==> src/rtl/chess_lmg_pkg.sv <==
// Shared constants, types and helpers for the LMG move FIFO.
// The packer builds words with these definitions and the control block unpacks them with the same ones.
package chess_lmg_pkg;

    localparam int MOVE_W     = 18;
    localparam int SLOTS      = 8;
    localparam int SLOT_W     = MOVE_W + 1;
    localparam int WORD_W     = SLOT_W * SLOTS;
    localparam int FIFO_DEPTH = 16;
    localparam int ADDR_W     = $clog2(FIFO_DEPTH);
    localparam int SLOT_IDX_W = $clog2(SLOTS);
    localparam int COUNT_W    = 8;

    typedef logic [MOVE_W-1:0] move_t;
    typedef logic [WORD_W-1:0] word_t;

    typedef enum logic [2:0] {
        ST_IDLE,
        ST_COLLECT,
        ST_FLUSH,
        ST_TERM,
        ST_DONE
    } packState_t;

    // Bit offset of slot k; the slot's invalid flag sits at slotOffset(k) + MOVE_W.
    function automatic int slotOffset(input int k);
        return k * SLOT_W;
    endfunction

    // Word with every slot flagged invalid and every move field zero.
    function automatic word_t makeInvalidWord();
        word_t w;
        w = '0;
        for (int k = 0; k < SLOTS; k++) begin
            w[slotOffset(k) + MOVE_W] = 1'b1;
        end
        return w;
    endfunction

    localparam word_t INVALID_WORD = makeInvalidWord();

endpackage

==> src/rtl/lmg_move_packer_if.sv <==
// Move-generator / control-block handshake bundle for the LMG move packer.
// master = the side driving moves and pops, slave = the packer.
interface lmg_move_packer_if;
    import chess_lmg_pkg::*;

    logic               start;
    logic               mv_valid;
    move_t              mv_data;
    logic               mv_ready;
    logic               gen_last;
    logic               rden;
    word_t              fifo_out;
    logic               fifo_empty;
    logic               done;
    logic [COUNT_W-1:0] move_count;

    modport master (
        output start, mv_valid, mv_data, gen_last, rden,
        input  mv_ready, fifo_out, fifo_empty, done, move_count
    );

    modport slave (
        input  start, mv_valid, mv_data, gen_last, rden,
        output mv_ready, fifo_out, fifo_empty, done, move_count
    );

endinterface

==> src/rtl/lmg_word_fifo.sv <==
// Synchronous word FIFO with a registered read port and a synchronous clear.
// Full/empty are decoded from an occupancy counter one bit wider than the pointers.
module lmg_word_fifo
    import chess_lmg_pkg::*;
#(
    parameter int DEPTH = FIFO_DEPTH,
    parameter int AW    = ADDR_W
) (
    input  logic        clk,
    input  logic        reset_n,
    input  logic        clear,
    input  logic        push,
    input  word_t       pushData,
    input  logic        pop,
    output word_t       popData,
    output logic        full,
    output logic        empty,
    output logic [AW:0] occupancy
);

    localparam logic [AW:0] FULL_COUNT = (AW + 1)'(DEPTH);

    word_t         mem [DEPTH];
    logic [AW-1:0] wrPtr;
    logic [AW-1:0] rdPtr;
    logic          doPush;
    logic          doPop;

    assign full   = (occupancy == FULL_COUNT);
    assign empty  = (occupancy == '0);
    // A clear cycle discards the buffer, so nothing else happens to it that cycle.
    assign doPush = push && !full && !clear;
    assign doPop  = pop && !empty && !clear;

    // Storage write port.
    // NOTE: the array is deliberately left out of reset; occupancy alone says which entries are live.
    always_ff @(posedge clk) begin
        if (doPush) begin
            mem[wrPtr] <= pushData;
        end
    end

    // Pointers, occupancy and registered read data.
    always_ff @(posedge clk or negedge reset_n) begin
        if (!reset_n) begin
            wrPtr     <= '0;
            rdPtr     <= '0;
            occupancy <= '0;
            popData   <= INVALID_WORD;
        end else if (clear) begin
            wrPtr     <= '0;
            rdPtr     <= '0;
            occupancy <= '0;
        end else begin
            if (doPush) begin
                wrPtr <= wrPtr + 1'b1;
            end
            if (doPop) begin
                rdPtr   <= rdPtr + 1'b1;
                popData <= mem[rdPtr];
            end
            case ({doPush, doPop})
                2'b10:   occupancy <= occupancy + 1'b1;
                2'b01:   occupancy <= occupancy - 1'b1;
                default: ;
            endcase
        end
    end

endmodule

==> src/rtl/lmg_move_packer.sv <==
// Producer end of the LMG move FIFO: packs single moves eight to a word with per-slot
// invalid flags, flushes a partial word and an all-invalid terminator at generation end,
// and buffers words for the control block.
module lmg_move_packer
    import chess_lmg_pkg::*;
(
    input logic              clk,
    input logic              reset_n,
    lmg_move_packer_if.slave bus
);

    localparam logic [SLOT_IDX_W-1:0] LAST_SLOT  = SLOT_IDX_W'(SLOTS - 1);
    localparam logic [ADDR_W:0]       FULL_COUNT = (ADDR_W + 1)'(FIFO_DEPTH);
    localparam logic [COUNT_W-1:0]    COUNT_MAX  = '1;

    packState_t              state;
    packState_t              nextState;
    word_t                   packReg;
    word_t                   packNext;
    logic [SLOT_IDX_W-1:0]   slotIdx;
    logic [SLOT_IDX_W-1:0]   slotNext;
    logic [COUNT_W-1:0]      moveCount;
    logic                    accept;
    logic                    mvReady;
    logic                    pushReq;
    word_t                   pushWord;
    logic                    fifoFull;
    logic                    fifoEmpty;
    logic [ADDR_W:0]         fifoCount;

    lmg_word_fifo #(
        .DEPTH (FIFO_DEPTH),
        .AW    (ADDR_W)
    ) u_fifo (
        .clk       (clk),
        .reset_n   (reset_n),
        .clear     (bus.start),
        .push      (pushReq),
        .pushData  (pushWord),
        .pop       (bus.rden),
        .popData   (bus.fifo_out),
        .full      (fifoFull),
        .empty     (fifoEmpty),
        .occupancy (fifoCount)
    );

    assign bus.mv_ready   = mvReady;
    assign bus.fifo_empty = fifoEmpty;
    assign bus.done       = (state == ST_DONE);
    assign bus.move_count = moveCount;

    // Next state, move acceptance, slot insertion and word push selection.
    always_comb begin
        // NOTE: every signal gets its default first so no path through the case can infer a latch.
        nextState = state;
        packNext  = packReg;
        slotNext  = slotIdx;
        accept    = 1'b0;
        mvReady   = 1'b0;
        pushReq   = 1'b0;
        pushWord  = packReg;

        if (bus.start) begin
            // Restart wins over everything; a move offered this cycle is refused.
            nextState = ST_COLLECT;
        end else begin
            case (state)
                ST_COLLECT: begin
                    mvReady = !fifoFull;
                    if (bus.mv_valid && !fifoFull) begin
                        accept = 1'b1;
                        packNext[slotOffset(int'(slotIdx)) +: SLOT_W] = {1'b0, bus.mv_data};
                        if (slotIdx == LAST_SLOT) begin
                            // Eighth move completes the word: push it and start a fresh one.
                            pushReq  = 1'b1;
                            pushWord = packNext;
                            packNext = INVALID_WORD;
                            slotNext = '0;
                        end else begin
                            slotNext = slotIdx + 1'b1;
                        end
                    end
                    // A blocked move must land before the generation may end.
                    if (bus.gen_last && (!bus.mv_valid || accept)) begin
                        nextState = ST_FLUSH;
                    end
                end
                ST_FLUSH: begin
                    if (slotIdx == '0) begin
                        nextState = ST_TERM;
                    end else if (!fifoFull) begin
                        pushReq   = 1'b1;
                        pushWord  = packReg;
                        packNext  = INVALID_WORD;
                        slotNext  = '0;
                        nextState = ST_TERM;
                    end
                end
                ST_TERM: begin
                    if (!fifoFull) begin
                        pushReq   = 1'b1;
                        pushWord  = INVALID_WORD;
                        nextState = ST_DONE;
                    end
                end
                default: ;
            endcase
        end
    end

    // FSM state register.
    // NOTE: sequential state uses non-blocking assignments so every register samples pre-edge values.
    always_ff @(posedge clk or negedge reset_n) begin
        if (!reset_n) begin
            state <= ST_IDLE;
        end else begin
            state <= nextState;
        end
    end

    // Pack register and slot index; start discards any partial word.
    always_ff @(posedge clk or negedge reset_n) begin
        if (!reset_n) begin
            packReg <= INVALID_WORD;
            slotIdx <= '0;
        end else if (bus.start) begin
            packReg <= INVALID_WORD;
            slotIdx <= '0;
        end else begin
            packReg <= packNext;
            slotIdx <= slotNext;
        end
    end

    // Saturating count of moves accepted since start.
    always_ff @(posedge clk or negedge reset_n) begin
        if (!reset_n) begin
            moveCount <= '0;
        end else if (bus.start) begin
            moveCount <= '0;
        end else if (accept && (moveCount != COUNT_MAX)) begin
            moveCount <= moveCount + 1'b1;
        end
    end

    // The buffer must never report more words than it can hold.
    occupancyBound: assert property (@(posedge clk) disable iff (!reset_n) fifoCount <= FULL_COUNT);

endmodule

==> src/flat_wrapper.sv <==
// flat-port wrapper written by rule: the top's interface ports become plain ports
module lmg_move_packer_flat import chess_lmg_pkg::*;
  (clk, reset_n, bus_start, bus_mv_valid, bus_mv_data, bus_gen_last, bus_rden, bus_mv_ready, bus_fifo_out, bus_fifo_empty, bus_done, bus_move_count);
  lmg_move_packer_if bus_i ();
  input logic clk;
  input logic reset_n;
  input wire logic [$bits(bus_i.start)-1:0] bus_start;
  input wire logic [$bits(bus_i.mv_valid)-1:0] bus_mv_valid;
  input wire logic [$bits(bus_i.mv_data)-1:0] bus_mv_data;
  input wire logic [$bits(bus_i.gen_last)-1:0] bus_gen_last;
  input wire logic [$bits(bus_i.rden)-1:0] bus_rden;
  output wire logic [$bits(bus_i.mv_ready)-1:0] bus_mv_ready;
  output wire logic [$bits(bus_i.fifo_out)-1:0] bus_fifo_out;
  output wire logic [$bits(bus_i.fifo_empty)-1:0] bus_fifo_empty;
  output wire logic [$bits(bus_i.done)-1:0] bus_done;
  output wire logic [$bits(bus_i.move_count)-1:0] bus_move_count;
  assign bus_i.start = bus_start;
  assign bus_i.mv_valid = bus_mv_valid;
  assign bus_i.mv_data = bus_mv_data;
  assign bus_i.gen_last = bus_gen_last;
  assign bus_i.rden = bus_rden;
  assign bus_mv_ready = bus_i.mv_ready;
  assign bus_fifo_out = bus_i.fifo_out;
  assign bus_fifo_empty = bus_i.fifo_empty;
  assign bus_done = bus_i.done;
  assign bus_move_count = bus_i.move_count;
  lmg_move_packer u_core (.clk(clk), .reset_n(reset_n), .bus(bus_i));
endmodule
==> config.mk <==
export PLATFORM = ihp-sg13g2
export DESIGN_NAME = lmg_move_packer_flat
export DESIGN_NICKNAME = d
export VERILOG_FILES = /design/src/rtl/chess_lmg_pkg.sv /design/src/rtl/lmg_move_packer_if.sv /design/src/rtl/lmg_word_fifo.sv /design/src/rtl/lmg_move_packer.sv /design/src/flat_wrapper.sv
export SDC_FILE = /design/constraint.sdc
export NUM_CORES = 2
export LEC_CHECK = 0
export ABC_AREA = 1
export BUFFER_PORTS_ARGS = -buffer_cell sg13g2_buf_4
export CAP_MARGIN = 20
export CORE_MARGIN = 24
export CORE_UTILIZATION = 40
export DETAILED_ROUTE_END_ITERATION = 10
export GPL_TIMING_DRIVEN = 0
export PLACE_DENSITY = 0.59
export SYNTH_ARGS = -nofsm -noshare
export SYNTH_HDL_FRONTEND = slang
export SYNTH_SLANG_ARGS = --single-unit
==> constraint.sdc <==
create_clock -name clk -period 1.8 [get_ports clk]
set_input_delay 0.09 -clock clk [delete_from_list [all_inputs] [get_ports clk]]
set_output_delay 0.09 -clock clk [all_outputs]
set_load 0.05 [all_outputs]
# Word-level counts from Yosys, hierarchy flattened
# Memories as Yosys holds them, arrays and structs flattened. A register that Yosys moved wholly into a read port is not among the register bits.
# Cells that the tools add are included.
# W data, S select, Z words.
word_totals:
  reg_bits: 179
  latchBits: 0
  mem_bits_rw: 2432
  mem_bits_ro: 0
  wordCells: 105
  memories: 1
memory_table:
  columns: ["memory", "words", "word_bits", "rd", "rd_ports_with_merged_regs", "write_ports", "line", "source"]
  rows:
  - ["u_core.u_fifo.mem", 16, 152, 1, 1, 1, "lmg_word_fifo.sv:23", "word_t mem [DEPTH];"]
classes:
  n_addsub: 7
  multipliers: 1
  n_div: 0
  n_lt_le_gt_ge: 0
  eq_ne: 15
  shifts: 2
  n_mux: 46
  bitwise_logic: 1
  n_reduce_logical: 25
op_table:
  columns: ["op", "n"]
  rows:
  - ["$mux W152", 8]
  - ["$pmux W152 S2", 2]
  - ["$bwmux W152", 1]
  - ["$shift A19 B33 Y152 const A", 1]
  - ["$shiftx A19 B33 Y152", 1]
  - ["$neg A32 Y33", 1]
  - ["$mux W3", 10]
  - ["$mux W4", 4]
  - ["$mux W8", 2]
  - ["$mux W1", 14]
  - ["$pmux W5 S2", 1]
  - ["$ne A3 B3 Y1 const B", 3]
  - ["$pmux W3 S3", 1]
  - ["$add A4 B1 Y4 const B", 2]
  - ["$add A8 B1 Y8 const B", 1]
  - ["$mul A3 B5 Y8 const B", 1]
  - ["$ne A8 B8 Y1 const B", 1]
  - ["$reduce_and A4 Y1", 2]
  - ["$logic_and A1 B1 Y1", 7]
  - ["$eq A3 B2 Y1 const B", 2]
  - ["$eq A3 B3 Y1 const B", 2]
  - ["$ne A3 B2 Y1 const B", 2]
  - ["$pmux W3 S2", 1]
  - ["$reduce_bool A2 Y1", 3]
  - ["19 further kinds", 24]

# Longest topological paths before layout
depth:
  ltp_word: 11
  ltp_mapped: 19
  ltp_nobuf: 16

# Hierarchy
# Synthesis repeated with hierarchy kept, for this count alone.
unflattened:
  cells_unflattened: 13861
  hier_area_um2: 234987.1
modules_own_cells:
  columns: ["module", "n_inst", "cells_per_inst", "area_each_um2", "seq_area_each_um2"]
  rows:
  - ["lmg_word_fifo", 1, 12829, 218809.9, 127223.9]
  - ["lmg_move_packer", 1, 1032, 16177.2, 8132.1]

# Worst setup path before layout
# OpenSTA, ideal clock, no wires.
synth_timing:
  path_kind: "flip-flop to flip-flop"
  start: "register u_core.state[2]"
  end: "memory u_core.u_fifo.mem[8][116] (netlist bit)"
  setup_time_ns: 0.122
  t_arrival_ns: 1.450
  setup_slack_ns: 0.228
  path_stages_with_launch: 17
  n_path_buf: 7
  period_less_slack_ns: 1.572
  cell_sequence: "dfrbpq_1 > buf_8 > inv_8 > nand3_1 > nor2_2 > nor2b_2 > nor2_2 > buf_8 > inv_4 > nand3_1 > buf_4 > nor2b_2 > buf_2 > buf_8 > buf_16 > buf_8 > mux2_1"
synth_between:
  elab_chain_cells: 7
  word_cells_on_any_way: 11
synth_lines:
  columns: ["item", "line", "source"]
  rows:
  - ["start, declared", "lmg_move_packer.sv:16", "packState_t state;"]
  - ["start signal, assigned", "lmg_move_packer.sv:117", "state <= nextState;"]
  - ["$eq A3 B2 Y1 / $eq A3 B1 Y1 (equally long branches)", "lmg_move_packer.sv:67", "case (state)"]
  - ["$pmux W1 S3", "lmg_move_packer.sv:67", null]
  - ["$mux W1", "lmg_move_packer.sv:63", "if (bus.start) begin"]
  - ["$logic_and A1 B1 Y1 (2 in series)", "lmg_word_fifo.sv:32", "assign doPush = push && !full && !clear;"]
  - ["$mux W1", "lmg_word_fifo.sv:38", "if (doPush) begin"]
  - ["$mux W1 (not written as such)", "lmg_word_fifo.sv:39", "mem[wrPtr] <= pushData;"]
  - ["end, declared", "lmg_word_fifo.sv:23", null]
# Parallel ways exist; a longest one is shown, timed or not.

# Final worst setup path
layout_timing:
  start: "register u_core.slotIdx[1]"
  end: "register u_core.packReg[91]"
layout_between:
  elab_chain_cells: 8
  word_cells_on_any_way: 13
layout_lines:
  columns: ["item", "line", "source"]
  rows:
  - ["start, declared", "lmg_move_packer.sv:20", "logic [SLOT_IDX_W-1:0] slotIdx;"]
  - ["start signal, assigned", "lmg_move_packer.sv:131", "slotIdx <= slotNext;"]
  - ["$mul A3 B5 Y8", "chess_lmg_pkg.sv:27", "return k * SLOT_W;"]
  - ["$neg A32 Y33", "lmg_move_packer.sv:72", "packNext[slotOffset(int'(slotIdx)) +: SLOT_W] = {1'b0, bus.mv_data};"]
  - ["$shiftx A19 B33 Y152 / $shift A19 B33 Y152 (equally long branches)", "lmg_move_packer.sv:72", null]
  - ["$bwmux W152", "lmg_move_packer.sv:72", null]
  - ["$mux W152", "lmg_move_packer.sv:73", "if (slotIdx == LAST_SLOT) begin"]
  - ["$mux W152", "lmg_move_packer.sv:70", "if (bus.mv_valid && !fifoFull) begin"]
  - ["$pmux W152 S2", "lmg_move_packer.sv:67", null]
  - ["$mux W152", "lmg_move_packer.sv:126", "end else if (bus.start) begin"]
  - ["end signal, assigned", "lmg_move_packer.sv:130", "packReg <= packNext;"]
  - ["end, declared", "lmg_move_packer.sv:18", "word_t packReg;"]
# Parallel ways exist; a longest one is shown, timed or not. The select of a mux whose other input is x is not followed.
# A chain may end at the register's enable or synchronous reset.

==> results.toml <==
[global_routing]
global_route_wire_length_before_repair_um = 1330000
globalRoute.totalOverflow = 0
grt_usage_pct = 20.2
first_global_vias = 106000
grt_max_degree = 17
antenna_found_initial = 68

[timing]
timing.slew.headroom_pct = 65.4
fanout_violations = 16
post-route-min-period_ns = 2.14
timing.clock.skew_ns = 0.0238
finalHoldViolCount = 0
grt_setup_unrepaired = "true"
finalCritPeriodShare_pct = 119
finalWorstSetupSlack_ns = -0.345
setup_viol = 2585
fmaxAchievable_ghz = 0.466
setup_total_negative_slack_ns = -439.92
timing_max_transition_violations_final = 0
hold_ws_ns = 0.158
tightest_slew_ns = 0.869

[clock_tree]
worstSkewPairLatency_ns = 0.53
cts_buffers = 415
clock-root-buffer = "buf_16"
clkTransAtPathRegs_ns = 0.03
cts-htree-levels = 6
clock_tree_buf_depth = 4
cts.sinks = 2763
cts_tree = "built"

[logic_synthesis]
post_synth_xor_area_fraction_pct = 0.0124
synth_area_mm2 = 0.234
yosys.area.top_type = "dfrbpq_1"
synth_top_cells_by_count = "2,763 x dfrbpq_1, 1,734 x mux2_1, 1,343 x o21ai_1"
synth_seq_cells = 2763
ys_top_cells_by_area = "dfrbpq_1 58%, mux2_1 13%, o21ai_1 5.2%"
yosysTopAreaCellShare_pct = 57.8
netlist-cell-type-count = 34
synth_compound_gate_area_share_pct = 12.5
area_fraction_in_and_or_nand_and_nor_cells_after_synthesis_pct = 8.22
synth_sequential_area_ratio_pct = 57.8
synth_cells = 11800
synth.avg_cell_area_um2 = 19.9
synth_most_common_cell = "dfrbpq_1"
leading_register_cell_type_out_of_synthesis = "dfrbpq_1"
yosys_warning_total = 1
synth_comb_area_leader = "multiplexers"
yosys-mux-area-fraction_pct = 13.4

[placement]
post_dp_hpwl_um = 863000
gpl.final_weighted_congestion = 0.634
placedCellCount = 15400
io_buffer_count = 180

[final_layout]
drive_above_1_share_pct = 18.4
layout-area-overhead-vs-synth_pct = 30.3
layoutNonFillerInstCount = 16200
layout.nets = 16100

[route]
postRouteWirelength_um = 1090000
drt_iter0_drc = 16000
detailroute.wirelength.metal4_um = 171000
amount_of_wire_on_metal3_after_detailed_routing_um = 477000
topRoutingLayerUsed = "Metal5"
drcViolationCount = 0
drt-pass1-iter-count = 5
detail_route.wl_per_cell_um = 67.0
postRouteAntennaNets = 0
route.layer.metal2.wl_um = 399000
routed_via_density = 7.31
dr_total_vias = 118000

[outcome]
failed_checks = "max-fanout violations, negative setup slack"
outcome = "complete, but fails checks"

[flow_run]
count_of_maximum_capacitance_violations = 0

[setup_path]
required_ns = 2.20
worst_setup_path_start_kind = "flip-flop"
path_max_fanout = 8
crit_arrival_ns = 2.54
critPathKind = "flip-flop to flip-flop"
crit_path_end_kind = "flip-flop"

[power_and_ir_drop]
power_frac_seq_pct = 44.9
fraction_of_power_spent_switching_nets_pct = 29.4
p_int_mw = 141
power_leakage_nw = 19800
worst_ir_drop_vdd_mv = 33.6
power.share.combinational_pct = 26.6
clkPwrFrac_pct = 28.5
net-switching-power_mw = 58.9
p_per_area_mw_per_mm2 = 657

[die]
fp.coreArea_mm2 = 0.581
initial_utilization_pct = 40.3
chipWidth_um = 813
die_height_um = 813
core.rowCount = 201
pin_count = 187
tap_cells = 0
floorplan.die_area_mm2 = 0.661

[hold_path]
holdCritPathClass = "input port to flip-flop"
flip-flops by register name (all words and copies together), names as in the netlist:
register,flops
u_core.bus.move_count,8
u_core.u_fifo.mem,2432
u_core.u_fifo.occupancy,5
u_core.state,3
u_core.u_fifo.popData,152
u_core.u_fifo.wrPtr,4
u_core.u_fifo.rdPtr,4
u_core.packReg,152
u_core.slotIdx,3
layout make-up:
| class | instances | area (um^2) |
|---|---|---|
| Multi-Input combinational cell | 7128 | 80900 |
| Antenna cell | 68 | 370 |
| Clock buffer | 453 | 20500 |
| Clock inverter | 2 | 16.3 |
| Timing Repair Buffer | 1504 | 25000 |
| Sequential cell | 2763 | 135000 |
| Inverter | 597 | 3350 |
| Buffer | 1244 | 21700 |
| Tie cell | 2432 | 17700 |
| Fill cell | 30800 | 276000 |
final timing paths:
check	start	endpoint	slack (ns)	depth (start not counted)
max in group asynchronous	reset_n	u_core.u_fifo.popData[130]$_DFFE_PN0P_	-0.17	7
hold reg to reg	u_core.packReg[149]$_DFFE_PN0P_	u_core.packReg[149]$_DFFE_PN0P_	0.27	1
min in group asynchronous	reset_n	u_core.u_fifo.popData[151]$_DFFE_PN1P_	0.70	3
hold / removal	bus_mv_data[10]	u_core.packReg[10]$_DFFE_PN0P_	0.16	3
setup reg to reg	u_core.slotIdx[1]$_DFFE_PN0P_	u_core.packReg[91]$_DFFE_PN0P_	-0.34	19
setup / recovery	u_core.slotIdx[1]$_DFFE_PN0P_	u_core.packReg[91]$_DFFE_PN0P_	-0.34	19
per-stage QoR:
| stage | total power [mW] | util [%] | setup WS [ns] | cell area [um^2] |
|---|---|---|---|---|
| floorplan | 109 | - | 0.228 | 252000 |
| global placement | 130 | 43.8 | -2.12 | 254000 |
| detailed placement | 135 | 45.2 | -2.19 | 262000 |
| CTS | 196 | 51.4 | -0.286 | 298000 |
| global route | 202 | 52.4 | -0.361 | 305000 |
| finish | 200 | 52.5 | -0.345 | 305000 |
power groups by stage:
| stage | combinational [mW] | clock, mW | sequential, mW |
|---|---|---|---|
| 4_1_cts | 50.5 | 55.9 | 89.8 |
| 6_report | 53.4 | 57.1 | 89.8 |
| 2_1_floorplan | 16.7 | 0 | 92.3 |
| 5_1_grt | 53.8 | 58.1 | 90.1 |
| 3_5_place_dp | 44.1 | 0 | 90.4 |
| 3_3_place_gp | 39.6 | 0 | 90.5 |
layer usage:
layer   vias to the layer above  GRT usage, %
Metal1                    49200             -
Metal4                     1695          7.50
Metal5                        -          1.79
Metal2                    57400          39.5
Metal3                    10000          33.2
layout by cell type (no fill, tap or decap), drive strengths merged, types with 21 or more instances in the layout:
| cell | Yosys | final |
|---|---|---|
| a21o | 129 | 129 |
| a21oi | 1130 | 1130 |
| a221oi | 224 | 224 |
| a22oi | 176 | 176 |
| antennanp | 0 | 68 |
| buf | 1270 | 3178 |
| dfrbpq | 2763 | 2763 |
| dlygate4sd3 | 0 | 23 |
| inv | 597 | 599 |
| mux2 | 1734 | 1734 |
| nand2 | 852 | 852 |
| nand2b | 108 | 108 |
| nand3 | 693 | 693 |
| nand4 | 21 | 21 |
| nor2 | 581 | 581 |
| nor2b | 97 | 97 |
| nor3 | 33 | 33 |
| o21ai | 1343 | 1343 |
| tiehi | 1 | 2432 |
what timing repair did:
item	4_1_cts	5_1_grt
pin swaps	128	44
setup buffers	153	108
hold buffers	22	1
hold endpoints to repair	188	1
resized for setup	2534	501
setup endpoints to repair	2754	2716
critical path, stage by stage (launching register included):
cell,delay (ns)
dfrbpq_1,0.18
buf_8,0.08
nor2_2,0.09
inv_2,0.05
buf_1,0.06
buf_1,0.06
buf_1,0.07
buf_1,0.08
buf_1,0.07
buf_1,0.10
nor2_1,0.14
buf_2,0.15
inv_2,0.10
a21oi_1,0.10
o21ai_1,0.12
buf_2,0.15
inv_1,0.09
buf_4,0.12
buf_2,0.14
o21ai_1,0.08
logic make-up after synthesis:
family,Yosys count
xor gates and xnor gates,2
and+or+nand+nor,2390
muxes,1734
AOI/OAI and AO/OA,3002
other,1
buffers and inverters,1867
DFF,2763
(Power assumes the default switching activity.)
